File: config.mk
export PLATFORM = ihp-sg13g2
export DESIGN_NAME = rf_scan_display
export DESIGN_NICKNAME = d
export VERILOG_FILES = /design/src/rtl/rf_disp_pkg.sv /design/src/rtl/rf_scan_display_scan_timer.sv /design/src/rtl/rf_scan_display.sv
export SDC_FILE = /design/constraint.sdc
export NUM_CORES = 1
export LEC_CHECK = 0
export CORE_MARGIN = 24
export CORE_UTILIZATION = 56
export CTS_CLUSTER_SIZE = 6
export DETAILED_ROUTE_END_ITERATION = 7
export DONT_BUFFER_PORTS = 1
export PLACE_DENSITY_LB_ADDON = 0.12
export SKIP_CTS_REPAIR_TIMING = 1
export SYNTH_ARGS = -nofsm -noshare
export SYNTH_HDL_FRONTEND = slang
export SYNTH_SLANG_ARGS = --single-unit
File: constraint.sdc
create_clock -name clk -period 1 [get_ports clk]
set_input_delay 0.2 -clock clk [delete_from_list [all_inputs] [get_ports clk]]
set_output_delay 0.2 -clock clk [all_outputs]
set_load 0.05 [all_outputs]
File: src/rtl/rf_disp_pkg.sv
// Shared types and defaults for the register-file viewer/editor.
package rf_disp_pkg;

  typedef enum logic {S_CLEAR, S_IDLE} rf_state_t;

  localparam int DEF_DATA_W   = 4;
  localparam int DEF_ADDR_W   = 3;
  localparam int DEF_SCAN_DIV = 500;

  function automatic int depth_of(input int addr_w);
    return 1 << addr_w;
  endfunction

endpackage

File: src/rtl/rf_scan_display_scan_timer.sv
// Auto-scan address generator: divides m_sec ticks and steps a wrapping address.
module scan_timer #(
  parameter int ADDR_W   = 3,
  parameter int SCAN_DIV = 500
) (
  input  logic              clk,
  input  logic              rst,
  input  logic              m_sec,
  input  logic              en,
  input  logic              hold,
  input  logic [ADDR_W-1:0] load_addr,
  output logic [ADDR_W-1:0] scan_addr
);

  localparam int CNT_W = (SCAN_DIV > 1) ? $clog2(SCAN_DIV) : 1;
  localparam logic [CNT_W-1:0] CNT_LAST = CNT_W'(SCAN_DIV - 1);

  logic [CNT_W-1:0] scan_cnt;

  // Hold wins over everything so a clear sweep freezes the scan exactly.
  always_ff @(posedge clk) begin
    if (rst) begin
      scan_cnt  <= '0;
      scan_addr <= '0;
    end else if (hold) begin
      scan_cnt  <= scan_cnt;
      scan_addr <= scan_addr;
    end else if (!en) begin
      scan_cnt  <= '0;
      scan_addr <= load_addr;
    end else if (m_sec) begin
      if (scan_cnt == CNT_LAST) begin
        scan_cnt  <= '0;
        scan_addr <= scan_addr + ADDR_W'(1);
      end else begin
        scan_cnt  <= scan_cnt + CNT_W'(1);
      end
    end
  end

endmodule

File: src/rtl/rf_scan_display.sv
// Register-file viewer/editor: two async read ports, button-driven write, clear sweep, auto-scan.
module rf_scan_display
  import rf_disp_pkg::*;
#(
  parameter int DATA_W   = DEF_DATA_W,
  parameter int ADDR_W   = DEF_ADDR_W,
  parameter int SCAN_DIV = DEF_SCAN_DIV
) (
  input  logic              clk,
  input  logic              rst,
  input  logic              m_sec,
  input  logic              m_write,
  input  logic              w_ena,
  input  logic [ADDR_W-1:0] w_addr,
  input  logic [DATA_W-1:0] w_data,
  input  logic [ADDR_W-1:0] rp_addr,
  input  logic [ADDR_W-1:0] rq_addr,
  input  logic              scan_en,
  input  logic              clr,
  output logic [DATA_W-1:0] rp_data,
  output logic [DATA_W-1:0] rq_data,
  output logic [ADDR_W-1:0] rq_addr_eff,
  output logic              busy,
  output logic              wr_done
);

  localparam int DEPTH = depth_of(ADDR_W);
  localparam logic [ADDR_W-1:0] PTR_LAST = ADDR_W'(DEPTH - 1);

  rf_state_t         state;
  logic [ADDR_W-1:0] clr_ptr;
  logic              m_write_q;
  logic              clr_q;
  logic              clr_edge;
  logic              wr_stb;
  logic [ADDR_W-1:0] scan_addr;

  logic [DATA_W-1:0] mem [DEPTH];
  logic              mem_we;
  logic [ADDR_W-1:0] mem_wa;
  logic [DATA_W-1:0] mem_wd;

  assign busy     = (state == S_CLEAR);
  assign clr_edge = clr & ~clr_q & (state == S_IDLE);
  // A clear edge in the same cycle as a write strobe drops the write.
  assign wr_stb   = m_write & ~m_write_q & w_ena & (state == S_IDLE) & ~clr_edge;

  always_comb begin
    mem_we = 1'b0;
    mem_wa = '0;
    mem_wd = '0;
    if (!rst) begin
      if (busy) begin
        mem_we = 1'b1;
        mem_wa = clr_ptr;
      end else if (wr_stb) begin
        mem_we = 1'b1;
        mem_wa = w_addr;
        mem_wd = w_data;
      end
    end
  end

  always_ff @(posedge clk) begin
    if (mem_we) mem[mem_wa] <= mem_wd;
  end

  // Edge registers reset to 1 so levels held through reset release are not seen as edges.
  always_ff @(posedge clk) begin
    if (rst) begin
      state     <= S_CLEAR;
      clr_ptr   <= '0;
      m_write_q <= 1'b1;
      clr_q     <= 1'b1;
      wr_done   <= 1'b0;
    end else begin
      m_write_q <= m_write;
      clr_q     <= clr;
      wr_done   <= wr_stb;
      case (state)
        S_CLEAR: begin
          clr_ptr <= clr_ptr + ADDR_W'(1);
          if (clr_ptr == PTR_LAST) state <= S_IDLE;
        end
        S_IDLE: begin
          if (clr_edge) begin
            state   <= S_CLEAR;
            clr_ptr <= '0;
          end
        end
        default: begin
          state   <= S_CLEAR;
          clr_ptr <= '0;
        end
      endcase
    end
  end

  scan_timer #(
    .ADDR_W  (ADDR_W),
    .SCAN_DIV(SCAN_DIV)
  ) u_scan_timer (
    .clk      (clk),
    .rst      (rst),
    .m_sec    (m_sec),
    .en       (scan_en),
    .hold     (busy),
    .load_addr(rq_addr),
    .scan_addr(scan_addr)
  );

  assign rq_addr_eff = scan_en ? scan_addr : rq_addr;
  assign rp_data     = busy ? '0 : mem[rp_addr];
  assign rq_data     = busy ? '0 : mem[rq_addr_eff];

endmodule

# After elaboration in Yosys (flattened, before gate mapping)
# Memory sizes are Yosys's and may differ from the RTL's.
# Cells that the tools add are included.
dict set report totals {
  ff_bits 19
  latch_bits 0
  ram_bits 32
  romBits 0
  inputBits 20
  out_inout_bits 13
  wordCells 53
  memories 1
}
# memory words width rd rd_ports_with_merged_regs write_ports line
set mem_list {}
lappend mem_list {mem 8 4 2 0 1 rf_scan_display.sv:38} ;# logic [DATA_W-1:0] mem [DEPTH];
dict set report classes {
  addsub 3
  n_mul 0
  div_mod_pow 0
  order_cmp 0
  eq_ne 5
  n_shift 0
  muxes 25
  n_bitwise 10
  n_reduce_logical 2
}
# operator count
set ops {}
lappend ops {{$mux 9} 3}
lappend ops {{$mux 3} 8}
lappend ops {{$mux 4} 5}
lappend ops {{$add 9x1->9 const B} 1}
lappend ops {{$eq 9x9->1 const B} 1}
lappend ops {{$mux 1} 7}
lappend ops {{$add 3x1->3 const B} 2}
lappend ops {{$and 1x1->1} 6}
lappend ops {{$pmux 3 s2} 1}
lappend ops {{$ne 2x1->1 const B} 2}
lappend ops {{$not 1->1} 4}
lappend ops {{$eq 3x3->1 const B} 1}
lappend ops {{$reduce_and 3->1} 1}
lappend ops {{$ne 2x2->1 const B} 1}
lappend ops {{$pmux 1 s2} 1}
lappend ops {{$reduce_and 2->1} 1}

# Depth between registers and ports, before layout
# Gate-level depths: netlist (run 1).
dict set report depth {
  word_depth 10
  mapped_depth 7
}

# By module
# A second synthesis (run 1) with hierarchy kept.
dict set report hier_totals {
  cells_unflattened 269
  area_unflattened_um2 5281.6
}
# module instances cells_each area_each_um2 seq_area_each_um2
set by_module_without_submodules {}
lappend by_module_without_submodules {rf_scan_display 1 192 4033.3 1910.6}
lappend by_module_without_submodules {scan_timer 1 77 1248.3 587.9}

# Least setup slack after synthesis (run 1)
# OpenSTA, ideal clock, no wires.
dict set report synth_timing {
  path_kind {input port to output port}
  startpoint {input port scan_en}
  endpoint {output port rq_data[0]}
  arrival_time_ps 1378
  required_ps 800
  path_slack_ps -578
  path_stages 6
  path_buffers 2
  cell_sequence {mux2_1 -> buf_1 -> buf_2 -> mux2_1 -> nor2_1 -> nor3_1}
}
dict set report synth_between {
  elab_chain_len 3
}
# element line
set synth_lines {}
lappend synth_lines {{start: declaration} rf_scan_display.sv:18} ;# input logic scan_en,
lappend synth_lines {{$mux 3} rf_scan_display.sv:112} ;# assign rq_addr_eff = scan_en ? scan_addr : rq_addr;
lappend synth_lines {{named net rq_addr_eff[2]} rf_scan_display.sv:22} ;# output logic [ADDR_W-1:0] rq_addr_eff,
lappend synth_lines {{$mem_v2 8x4} --}
lappend synth_lines {{$mux 4} rf_scan_display.sv:114} ;# assign rq_data = busy ? '0 : mem[rq_addr_eff];
lappend synth_lines {{end: declaration} rf_scan_display.sv:21} ;# output logic [DATA_W-1:0] rq_data,
# The timed path passes the listed nets, and every way through them passes these cells.

# Final worst setup path (run 1)
dict set report layout_timing {
  startpoint {register u_scan_timer.scan_addr[2]}
  endpoint {output port rq_data[3]}
}
dict set report layout_between {
  elab_chain_len 3
}
# element line
set layout_lines {}
lappend layout_lines {{start: declaration} rf_scan_display_scan_timer.sv:12} ;# output logic [ADDR_W-1:0] scan_addr
lappend layout_lines {{start signal: assignment} rf_scan_display_scan_timer.sv:27} ;# scan_addr <= scan_addr;
lappend layout_lines {{start signal: assignment} rf_scan_display_scan_timer.sv:30} ;# scan_addr <= load_addr;
lappend layout_lines {{start signal: assignment} rf_scan_display_scan_timer.sv:34} ;# scan_addr <= scan_addr + ADDR_W'(1);
lappend layout_lines {{$mux 3} rf_scan_display.sv:112}
lappend layout_lines {{$mem_v2 8x4} --}
lappend layout_lines {{$mux 4} rf_scan_display.sv:114}
# Every way passes these cells.

==> flow_summary_export.csv, run 1 <==
group,metric,value,unit
outcome,status,"finished with violations",
outcome,violations,"negative setup slack",
synth,synth_compound_area_frac,0.0876,
global_route,grt_max_degree,16,
detailed_routing,drc,0,
synth,syn_inst,279,
critical_path,cp-start-kind,"flop",
synth,yosys.area.top_type,"dfrbpq_1",
pwr,p_comb_frac,0.077,
cells_and_area,fin_nets,435,
critical_path,ff2ff_setup_slack,-0.21,ns
critical_path,end_kind,"primary output",
placement,port_buffers,0,
synth,ys_types,33,
worst_hold_path,hold-path-cell-count,2,
synth,yosysTopAreaCellShare,0.473,
critical_path,r2r-end,"mem[4][3]",
timing,worst_pin_slew,0.227,ns
cells_and_area,drive_gt1_frac,0.232,
timing,setup_slack,-0.333,ns
timing,max_freq,750,MHz
synth,netlist_top_cells_count,"dfrbpq_1, mux2_1, nor2_1",
timing,hold_violations,0,
critical_path,critical_path.slowest_cell,"dfrbpq_1",
timing,min_period,1.33,ns
pwr,power_frac_clock,0.207,
critical_path,cp.required,0.80,ns
timing,fin_skew,0.00660,ns
clock_tree,clock-sinks,51,
floorplanning,well_tap_count,0,
detailed_routing,ant_nets,0,
clock_tree,clockBufferDepth,2,
detailed_routing,first_pass_iters,4,
floorplanning,io_pins,33,
pwr,powerDensity,558,nW/µm²
timing,finalSetupViolCount,51,
cells_and_area,num_antenna_cells,0,
timing,fanout_violations,0,
worst_hold_path,hold_class,"in2reg",
synth,synth_comb_area_leader,"multiplexers",
placement,place_hpwl,7620,µm
clock_tree,cts-root-buf,"buf_4",
critical_path,cpPeakStageDelay,0.19,ns
detailed_routing,viasPerCell,5.62,
synth,synthMuxAreaShare,0.214,
worst_hold_path,whs_endpoint,"mem[1][0]",
detailed_routing,wirelength,10100,µm
cells_and_area,area_delta_synth_final,31.0,%
synth,syn_area,5280,µm²
floorplanning,rows,25,
detailed_routing,wl_per_cell,24.2,µm
global_route,grt_usage,0.0657,
pwr,total_leakage_power,184,nW
global_route,grt_pass1_vias,2449,
pwr,switchingPower,0.587,mW
critical_path,path_buf_inv,2,
floorplanning,dieArea,21100,µm²
placement,pre_cts_ws,-0.254,ns
synth,yosys.area_share.simple,0.170,
critical_path,r2r_start,"m_write_q",
pwr,power_frac_seq,0.716,
synth,ys_ff_latch,51,
synth,avgSynthCellArea,18.9,µm²
critical_path,r2r_cells,7,
synth,synth-xor-area-share,0.0165,
timing,period_share,1.33,
pwr,peakVddDrop,3.99,mV
synth,yosysWarnings,1,
clock_tree,insertion_delay,0.24,ns
timing,finalMaxSlewViolations,0,
clock_tree,cts_buffers,9,
timing,slew_headroom,0.910,
critical_path,worstPathArrival,1.13,ns
placement,gp_congestion,0.495,
critical_path,path_cells,"mux2_2 -> buf_4 -> mux2_1 -> o21ai_1 -> nor3_2 -> buf_8",
timing,whs,0.0628,ns
pwr,cellInternalPower,3.27,mW
pwr,switching_share,0.152,
worst_hold_path,min-delay-start,"w_data[0]",
clock_tree,path_clk_slew,0.05,ns
synth,yosysMostFrequentCell,"dfrbpq_1",
global_route,antenna_found_initial,0,
floorplanning,die_y,145,µm
clock_tree,cts-htree-levels,3,
detailed_routing,vias,2350,
synth,ys.flop_type,"dfrbpq_1",
synth,synth-seq-area-share,0.473,
global_route,grt-ovfl-total,0,
timing,grt_setup_unrepaired,"true",
global_route,grt_pass1_wl,15800,µm
floorplanning,die_w,145,µm
critical_path,crit_fanout,6,
synth,yosys-top-cells-area,"dfrbpq_1, mux2_1, mux4_1",
clock_tree,cts_tree,"done",
floorplanning,start_util,0.576,
floorplanning,core,9160,µm²
critical_path,crit_type,"reg2out",
detailed_routing,drt_iter0_drc,226,
flow_run,max-cap-violations,0,
critical_path,cp_top_family,"multiplexers",
-- power groups by stage --
stage	clock network [mW]	logic, mW	registers [mW]
floorplan	0	0.217	2.80
global placement	0	0.252	2.80
detailed placement	0	0.255	2.80
CTS	0.818	0.256	2.76
global route	0.896	0.320	2.76
finish	0.799	0.297	2.76
-- stage by stage --
step / cells / utilization / TNS, ns / power [mW] / area (µm²)
global placement: 383 / 0.686 / -7.82 / 3.05 / 6280
finish: 418 / 0.755 / -7.60 / 3.86 / 6920
global route: 418 / 0.755 / -11.07 / 3.98 / 6920
detailed placement: 383 / 0.686 / -8.87 / 3.06 / 6280
floorplan: 329 / - / -3.21 / 3.02 / 5840
CTS: 397 / 0.703 / -11.46 / 3.84 / 6440
-- cell families after synthesis --
logic type,Yosys count
AND/OR/NAND/NOR,99
flip-flops,51
multiplexers,49
AO/OA/AOI/OAI,47
buffers and inverters,26
XOR/XNOR,6
other,1
-- state kept, by name, summed over array words and instances, names as in the netlist --
signal                  cells
clr_ptr                     3
clr_q                       1
m_write_q                   1
mem                        32
state                       1
u_scan_timer.scan_addr      3
u_scan_timer.scan_cnt       9
wr_done                     1
-- worst max path at each step --
stage | start | end | cells past startpoint
finish | u_scan_timer.scan_addr[2] | rq_data[3] | 6
global route | u_scan_timer.scan_addr[2] | rq_data[2] | 6
CTS | u_scan_timer.scan_addr[2] | rq_data[2] | 6
detailed placement | m_write | mem[4][3] | 6
global placement | m_write | mem[4][1] | 6
floorplan | scan_en | rq_data[0] | 6
-- layout make-up --
cell class	count	area [µm²]
Sequential cell	51	2520
Clock buffer	9	131
Tie cell	51	370
Clock inverter	5	27.2
Inverter	13	81.6
Timing Repair Buffer	88	1080
Fill cell	409	2240
Multi-Input combinational cell	201	2710
-- cells in the final DEF (no fill, tap or decap), drive strengths merged --
master / count
or2: 4
nand2b: 12
nand2: 15
dlygate4sd3: 2
mux4: 12
a21oi: 22
a22oi: 2
nor4: 1
nand3b: 6
buf: 95
xnor2: 4
and2: 6
nor2b: 7
a221oi: 2
o21ai: 18
and3: 2
mux2: 37
nand4: 2
xor2: 2
nand3: 6
dfrbpq: 51
or4: 4
inv: 18
nor2: 24
nor3: 10
tiehi: 51
a21o: 3
-- layer usage --
metal | track usage | vias up | wire length, µm
Metal3 | 0.102 | 49 | 4480
Metal1 | - | 1268 | -
Metal2 | 0.168 | 1033 | 5350
Metal4 | 0.00107 | 0 | 297
Metal5 | 0 | - | 0
Note: power is estimated with default switching activity, not from simulation.
==> inputs of run 2 (changes only) <==
--- a/config.mk
+++ b/config.mk
@@ -5,8 +5,8 @@
 export SDC_FILE = /design/constraint.sdc
 export NUM_CORES = 1
 export LEC_CHECK = 0
-export CORE_MARGIN = 24
-export CORE_UTILIZATION = 56
+export CORE_MARGIN = 22
+export CORE_UTILIZATION = 62
 export CTS_CLUSTER_SIZE = 6
 export DETAILED_ROUTE_END_ITERATION = 7
 export DONT_BUFFER_PORTS = 1
==> constraint.sdc (replaced) <==
create_clock -name clk -period 1.3 [get_ports clk]
set_input_delay 0.26 -clock clk [delete_from_list [all_inputs] [get_ports clk]]
set_output_delay 0.26 -clock clk [all_outputs]
set_load 0.05 [all_outputs]
==> run 2 against run 1 <==
The flow still finishes with violations (negative setup slack); clock-buffer cell count is the same; setup slack better by 0.21 ns; clock skew shrank 0.0015 ns; worst hold slack improved by 0.012 ns; utilization down 1.9 points; largest cell class unchanged.
==> flow_summary_export.csv, run 2 (synthesis gave the netlist of run 1 again) <==
group,metric,value,unit
pwr,power_frac_seq,0.725,
pwr,powerDensity,477,nW/µm²
timing,setup_slack,-0.120,ns
pwr,switchingPower,0.448,mW
timing,finalMaxSlewViolations,0,
critical_path,cp.required,1.04,ns
timing,min_period,1.42,ns
clock_tree,clockBufferDepth,2,
clock_tree,insertion_delay,0.23,ns
clock_tree,clock-sinks,51,
detailed_routing,first_pass_iters,4,
outcome,status,"finished with violations",
worst_hold_path,hold_class,"in2reg",
timing,slew_headroom,0.895,
cells_and_area,drive_gt1_frac,0.129,
placement,gp_congestion,0.516,
clock_tree,cts-root-buf,"buf_4",
detailed_routing,vias,2201,
clock_tree,cts_tree,"done",
detailed_routing,drt_iter0_drc,121,
cells_and_area,num_antenna_cells,0,
critical_path,crit_type,"reg2out",
pwr,switching_share,0.153,
worst_hold_path,hold-path-cell-count,1,
global_route,antenna_found_initial,0,
flow_run,max-cap-violations,0,
critical_path,r2r_start,"m_write_q",
detailed_routing,metal3_length,4200,µm
placement,port_buffers,0,
cells_and_area,fin_nets,380,
detailed_routing,viasPerCell,6.06,
pwr,power_frac_clock,0.213,
timing,grt_setup_unrepaired,"true",
pwr,p_total,2.93,mW
detailed_routing,ant_nets,0,
outcome,violations,"negative setup slack",
timing,period_share,1.09,
pwr,peakVddDrop,3.39,mV
floorplanning,core,8360,µm²
global_route,grt_pass1_wl,14400,µm
floorplanning,die_w,136,µm
worst_hold_path,min-delay-start,"rst",
clock_tree,cts-htree-levels,3,
detailed_routing,drc,0,
timing,whs,0.0752,ns
floorplanning,well_tap_count,0,
critical_path,cp-start-kind,"flop",
clock_tree,cts_buffers,9,
timing,setup_tns,-0.370,ns
global_route,grt_pass1_vias,2251,
pwr,total_leakage_power,170,nW
timing,fin_skew,0.00507,ns
cells_and_area,largest_register_ffs,32,
detailed_routing,wl_metal2,4950,µm
critical_path,crit_fanout,5,
worst_hold_path,whs_endpoint,"u_scan_timer.scan_cnt[1]",
cells_and_area,final_common_cell,"tiehi",
detailed_routing,wl_per_cell,25.9,µm
detailed_routing,wirelength,9390,µm
placement,place_hpwl,6970,µm
critical_path,r2r-end,"mem[7][2]",
floorplanning,die_y,136,µm
cells_and_area,mostFrequentLayoutCells,"tiehi, dfrbpq_1, mux2_1, nor2_1, o21ai_1",
floorplanning,io_pins,33,
detailed_routing,topRoutingLayerUsed,"Metal4",
global_route,grt-ovfl-total,0,
cells_and_area,area_delta_synth_final,16.5,%
floorplanning,start_util,0.632,
cells_and_area,reg_top3,"mem (32), u_scan_timer.scan_cnt (9)",
timing,hold_violations,0,
critical_path,r2r_cells,7,
global_route,grt_usage,0.0711,
pwr,cellInternalPower,2.48,mW
global_route,grt_max_degree,16,
critical_path,worstPathArrival,1.16,ns
timing,worst_pin_slew,0.264,ns
clock_tree,path_clk_slew,0.05,ns
timing,fanout_violations,0,
timing,finalSetupViolCount,4,
critical_path,end_kind,"primary output",
pwr,p_comb_frac,0.063,
critical_path,ff2ff_setup_slack,0.08,ns
timing,max_freq,704,MHz
cells_and_area,top_register,"mem",
floorplanning,rows,24,
floorplanning,dieArea,18600,µm²
detailed_routing,wl_metal4,237,µm
run 2: changes by cell type in the layout (fill, tap and decap cells not counted), sizes merged:
cell | previous run | this run
buf | 95 | 42
dlygate4sd3 | 2 | 0
run 2: per-stage QoR:
stage,std cells,worst slack (ns),util,area (µm²)
after CTS,353,-0.213,0.720,6020
final,363,-0.120,0.736,6150
after global placement,339,-0.0523,0.701,5860
after floorplan,329,-0.0165,-,5760
after global routing,363,-0.187,0.736,6150
after detailed placement,339,-0.0691,0.701,5860
run 2: how the worst max path moves through the flow:
stage	startpoint	end	depth (start not counted)	slack, ns
finish	u_scan_timer.scan_addr[2]	rq_data[1]	6	-0.12
global route	u_scan_timer.scan_addr[2]	rq_data[1]	6	-0.19
CTS	u_scan_timer.scan_addr[0]	rq_data[2]	5	-0.21
detailed placement	m_write	mem[3][2]	5	-0.07
global placement	m_write	mem[3][2]	5	-0.05
floorplan	scan_en	rq_data[0]	6	-0.02
run 2: worst max-delay path, stage by stage (launching register included):
cell,delay (ns)
dfrbpq_1,0.18
mux2_2,0.17
buf_2,0.10
mux2_1,0.14
o21ai_1,0.08
nor3_2,0.13
buf_8,0.12
run 2: power by group through the flow:
stage | Sequential, mW | Clock (mW) | Combinational (mW)
after floorplan | 2.16 | 0 | 0.167
after global placement | 2.16 | 0 | 0.167
after detailed placement | 2.16 | 0 | 0.169
after CTS | 2.13 | 0.639 | 0.169
after global routing | 2.12 | 0.682 | 0.197
final | 2.13 | 0.623 | 0.184
run 2: layout make-up:
cell class | instances | area, µm²
Multi-Input combinational cell | 201 | 2650
Fill cell | 372 | 2210
Clock inverter | 5 | 27.2
Inverter | 13 | 72.6
Tie cell | 51 | 370
Timing Repair Buffer | 33 | 408
Clock buffer | 9 | 131
Sequential cell | 51 | 2500
run 2: routing by layer:
metal | global-route usage | up-vias
Metal1 | - | 1154
Metal2 | 0.177 | 995
Metal3 | 0.115 | 52
Metal4 | 0.000262 | 0
Metal5 | 0 | -
==> inputs of run 3 (changes only) <==
==> constraint.sdc (replaced) <==
create_clock -name clk -period 1.3 [get_ports clk]
set_input_delay 0.065 -clock clk [delete_from_list [all_inputs] [get_ports clk]]
set_output_delay 0.065 -clock clk [all_outputs]
set_load 0.05 [all_outputs]
==> run 3 against run 2 <==
The flow finishes with violations (max-fanout violations); non-clock buffer count grew 10; sequential cell count unchanged; clock-buffer cell count unchanged; final cell count up 2.8%; critical path type unchanged; critical endpoint unchanged; largest power group unchanged.
==> flow_summary_export.csv, run 3 (synthesis gave the netlist of run 1 again) <==
group,metric,value,unit
worst_hold_path,hold_class,"in2reg",
floorplanning,io_pins,33,
clock_tree,clockBufferDepth,2,
critical_path,crit_end,"rq_data[1]",
critical_path,cp-start-kind,"flop",
detailed_routing,wl_per_cell,25.4,µm
pwr,p_total,2.94,mW
placement,place_area,5830,µm²
clock_tree,cts_tree,"done",
critical_path,crit_type,"reg2out",
cells_and_area,area_delta_synth_final,18.9,%
floorplanning,die_y,136,µm
clock_tree,path_clk_slew,0.05,ns
critical_path,r2r_start,"m_write_q",
clock_tree,cts-root-buf,"buf_4",
global_route,grt_pass1_vias,2316,
cells_and_area,top_register,"mem",
cells_and_area,final_area,6280,µm²
global_route,grt_pass1_wl,14900,µm
floorplanning,dieArea,18600,µm²
pwr,total_leakage_power,163,nW
detailed_routing,first_pass_iters,4,
cells_and_area,num_antenna_cells,0,
global_route,grt_max_degree,16,
critical_path,r2r_cells,7,
pwr,powerDensity,469,nW/µm²
timing,slew_headroom,0.889,
timing,fin_skew,0.00436,ns
placement,place_hpwl,7140,µm
critical_path,crit_fanout,7,
cells_and_area,reg_top3,"mem (32), u_scan_timer.scan_cnt (9)",
critical_path,r2r-end,"mem[2][1]",
cells_and_area,drive_gt1_frac,0.121,
critical_path,crit_path_start,"u_scan_timer.scan_addr[2]",
timing,hold_violations,0,
timing,fanout_violations,1,
critical_path,worstPathArrival,1.17,ns
timing,grt_setup_unrepaired,"true",
outcome,violations,"max-fanout violations",
detailed_routing,wirelength,9480,µm
clock_tree,insertion_delay,0.23,ns
cells_and_area,largest_register_ffs,32,
clock_tree,clock-sinks,51,
flow_run,max-cap-violations,0,
detailed_routing,ant_nets,0,
floorplanning,rows,24,
cells_and_area,nFillCells,365,
timing,min_period,1.24,ns
critical_path,end_kind,"primary output",
cells_and_area,final_common_cell,"tiehi",
timing,worst_pin_slew,0.278,ns
floorplanning,die_w,136,µm
placement,port_buffers,0,
detailed_routing,drc,0,
critical_path,cp.required,1.24,ns
timing,period_share,0.953,
detailed_routing,viasPerCell,5.92,
floorplanning,core,8360,µm²
floorplanning,start_util,0.632,
global_route,antenna_found_initial,0,
detailed_routing,drt_iter0_drc,118,
clock_tree,cts-htree-levels,3,
global_route,grt-ovfl-total,0,
timing,max_freq,807,MHz
floorplanning,well_tap_count,0,
outcome,status,"finished with violations",
timing,whs,0.0252,ns
clock_tree,cts_buffers,9,
critical_path,ff2ff_setup_slack,0.08,ns
timing,setup_tns,0,ns
cells_and_area,fin_nets,390,
cells_and_area,mostFrequentLayoutCells,"tiehi, dfrbpq_1, mux2_1, nor2_1, a21oi_1",
detailed_routing,vias,2207,
placement,gp_congestion,0.511,
timing,finalMaxSlewViolations,0,
pwr,peakVddDrop,6.38,mV
timing,finalSetupViolCount,0,
global_route,grt_usage,0.0743,
[run 3: cell type report]
class	instances	area, µm²	share of cell area
clock buffers	9	131	0.0208
clock inverters	5	27.2	0.00433
inverters	13	72.6	0.0116
multi-input cells	201	2620	0.418
flip-flops and latches	51	2500	0.398
tie cells	51	370	0.0589
repair buffers	43	557	0.0887
[run 3: how the worst min path moves through the flow]
stage | startpoint | end | slack [ns] | cells past startpoint
2_1_floorplan | w_data[0] | mem[1][0] | 0.17 | 2
3_3_place_gp | rst | clr_ptr[2] | 0.13 | 1
3_5_place_dp | rst | clr_ptr[2] | 0.13 | 1
4_1_cts | rst | clr_ptr[2] | -0.13 | 1
5_1_grt | m_sec | u_scan_timer.scan_cnt[0] | 0.02 | 4
6_report | scan_en | u_scan_timer.scan_cnt[0] | 0.03 | 4
[run 3: critical path, stage by stage, from the launching register on]
cell and delay [ns]:
dfrbpq_1 0.19, mux2_2 0.18, buf_8 0.11, mux2_1 0.14
o21ai_1 0.07, nor3_2 0.13, buf_8 0.13
[run 3: power breakdown]
group / internal [mW] / switching, mW / total (mW)
clock network: 0.267 / 0.348 / 0.615
logic: 0.110 / 0.0920 / 0.202
registers: 2.12 / 0.00647 / 2.13
[run 3: layer usage]
metal | up-vias | share of wire | global-route usage | wire (µm)
Metal3 | 24 | 0.45 | 0.120 | 4310
Metal1 | 1179 | - | - | -
Metal2 | 1004 | 0.53 | 0.186 | 5010
Metal4 | 0 | 0.017 | 0 | 165
Metal5 | - | 0 | 0 | 0
[run 3: through the flow]
step	cells	util	setup WS [ns]
after floorplan	329	-	0.118
after global placement	340	0.697	0.115
after detailed placement	340	0.697	0.0698
after CTS	354	0.716	-0.0565
after global routing	373	0.751	-0.0163
final	373	0.751	0.0614
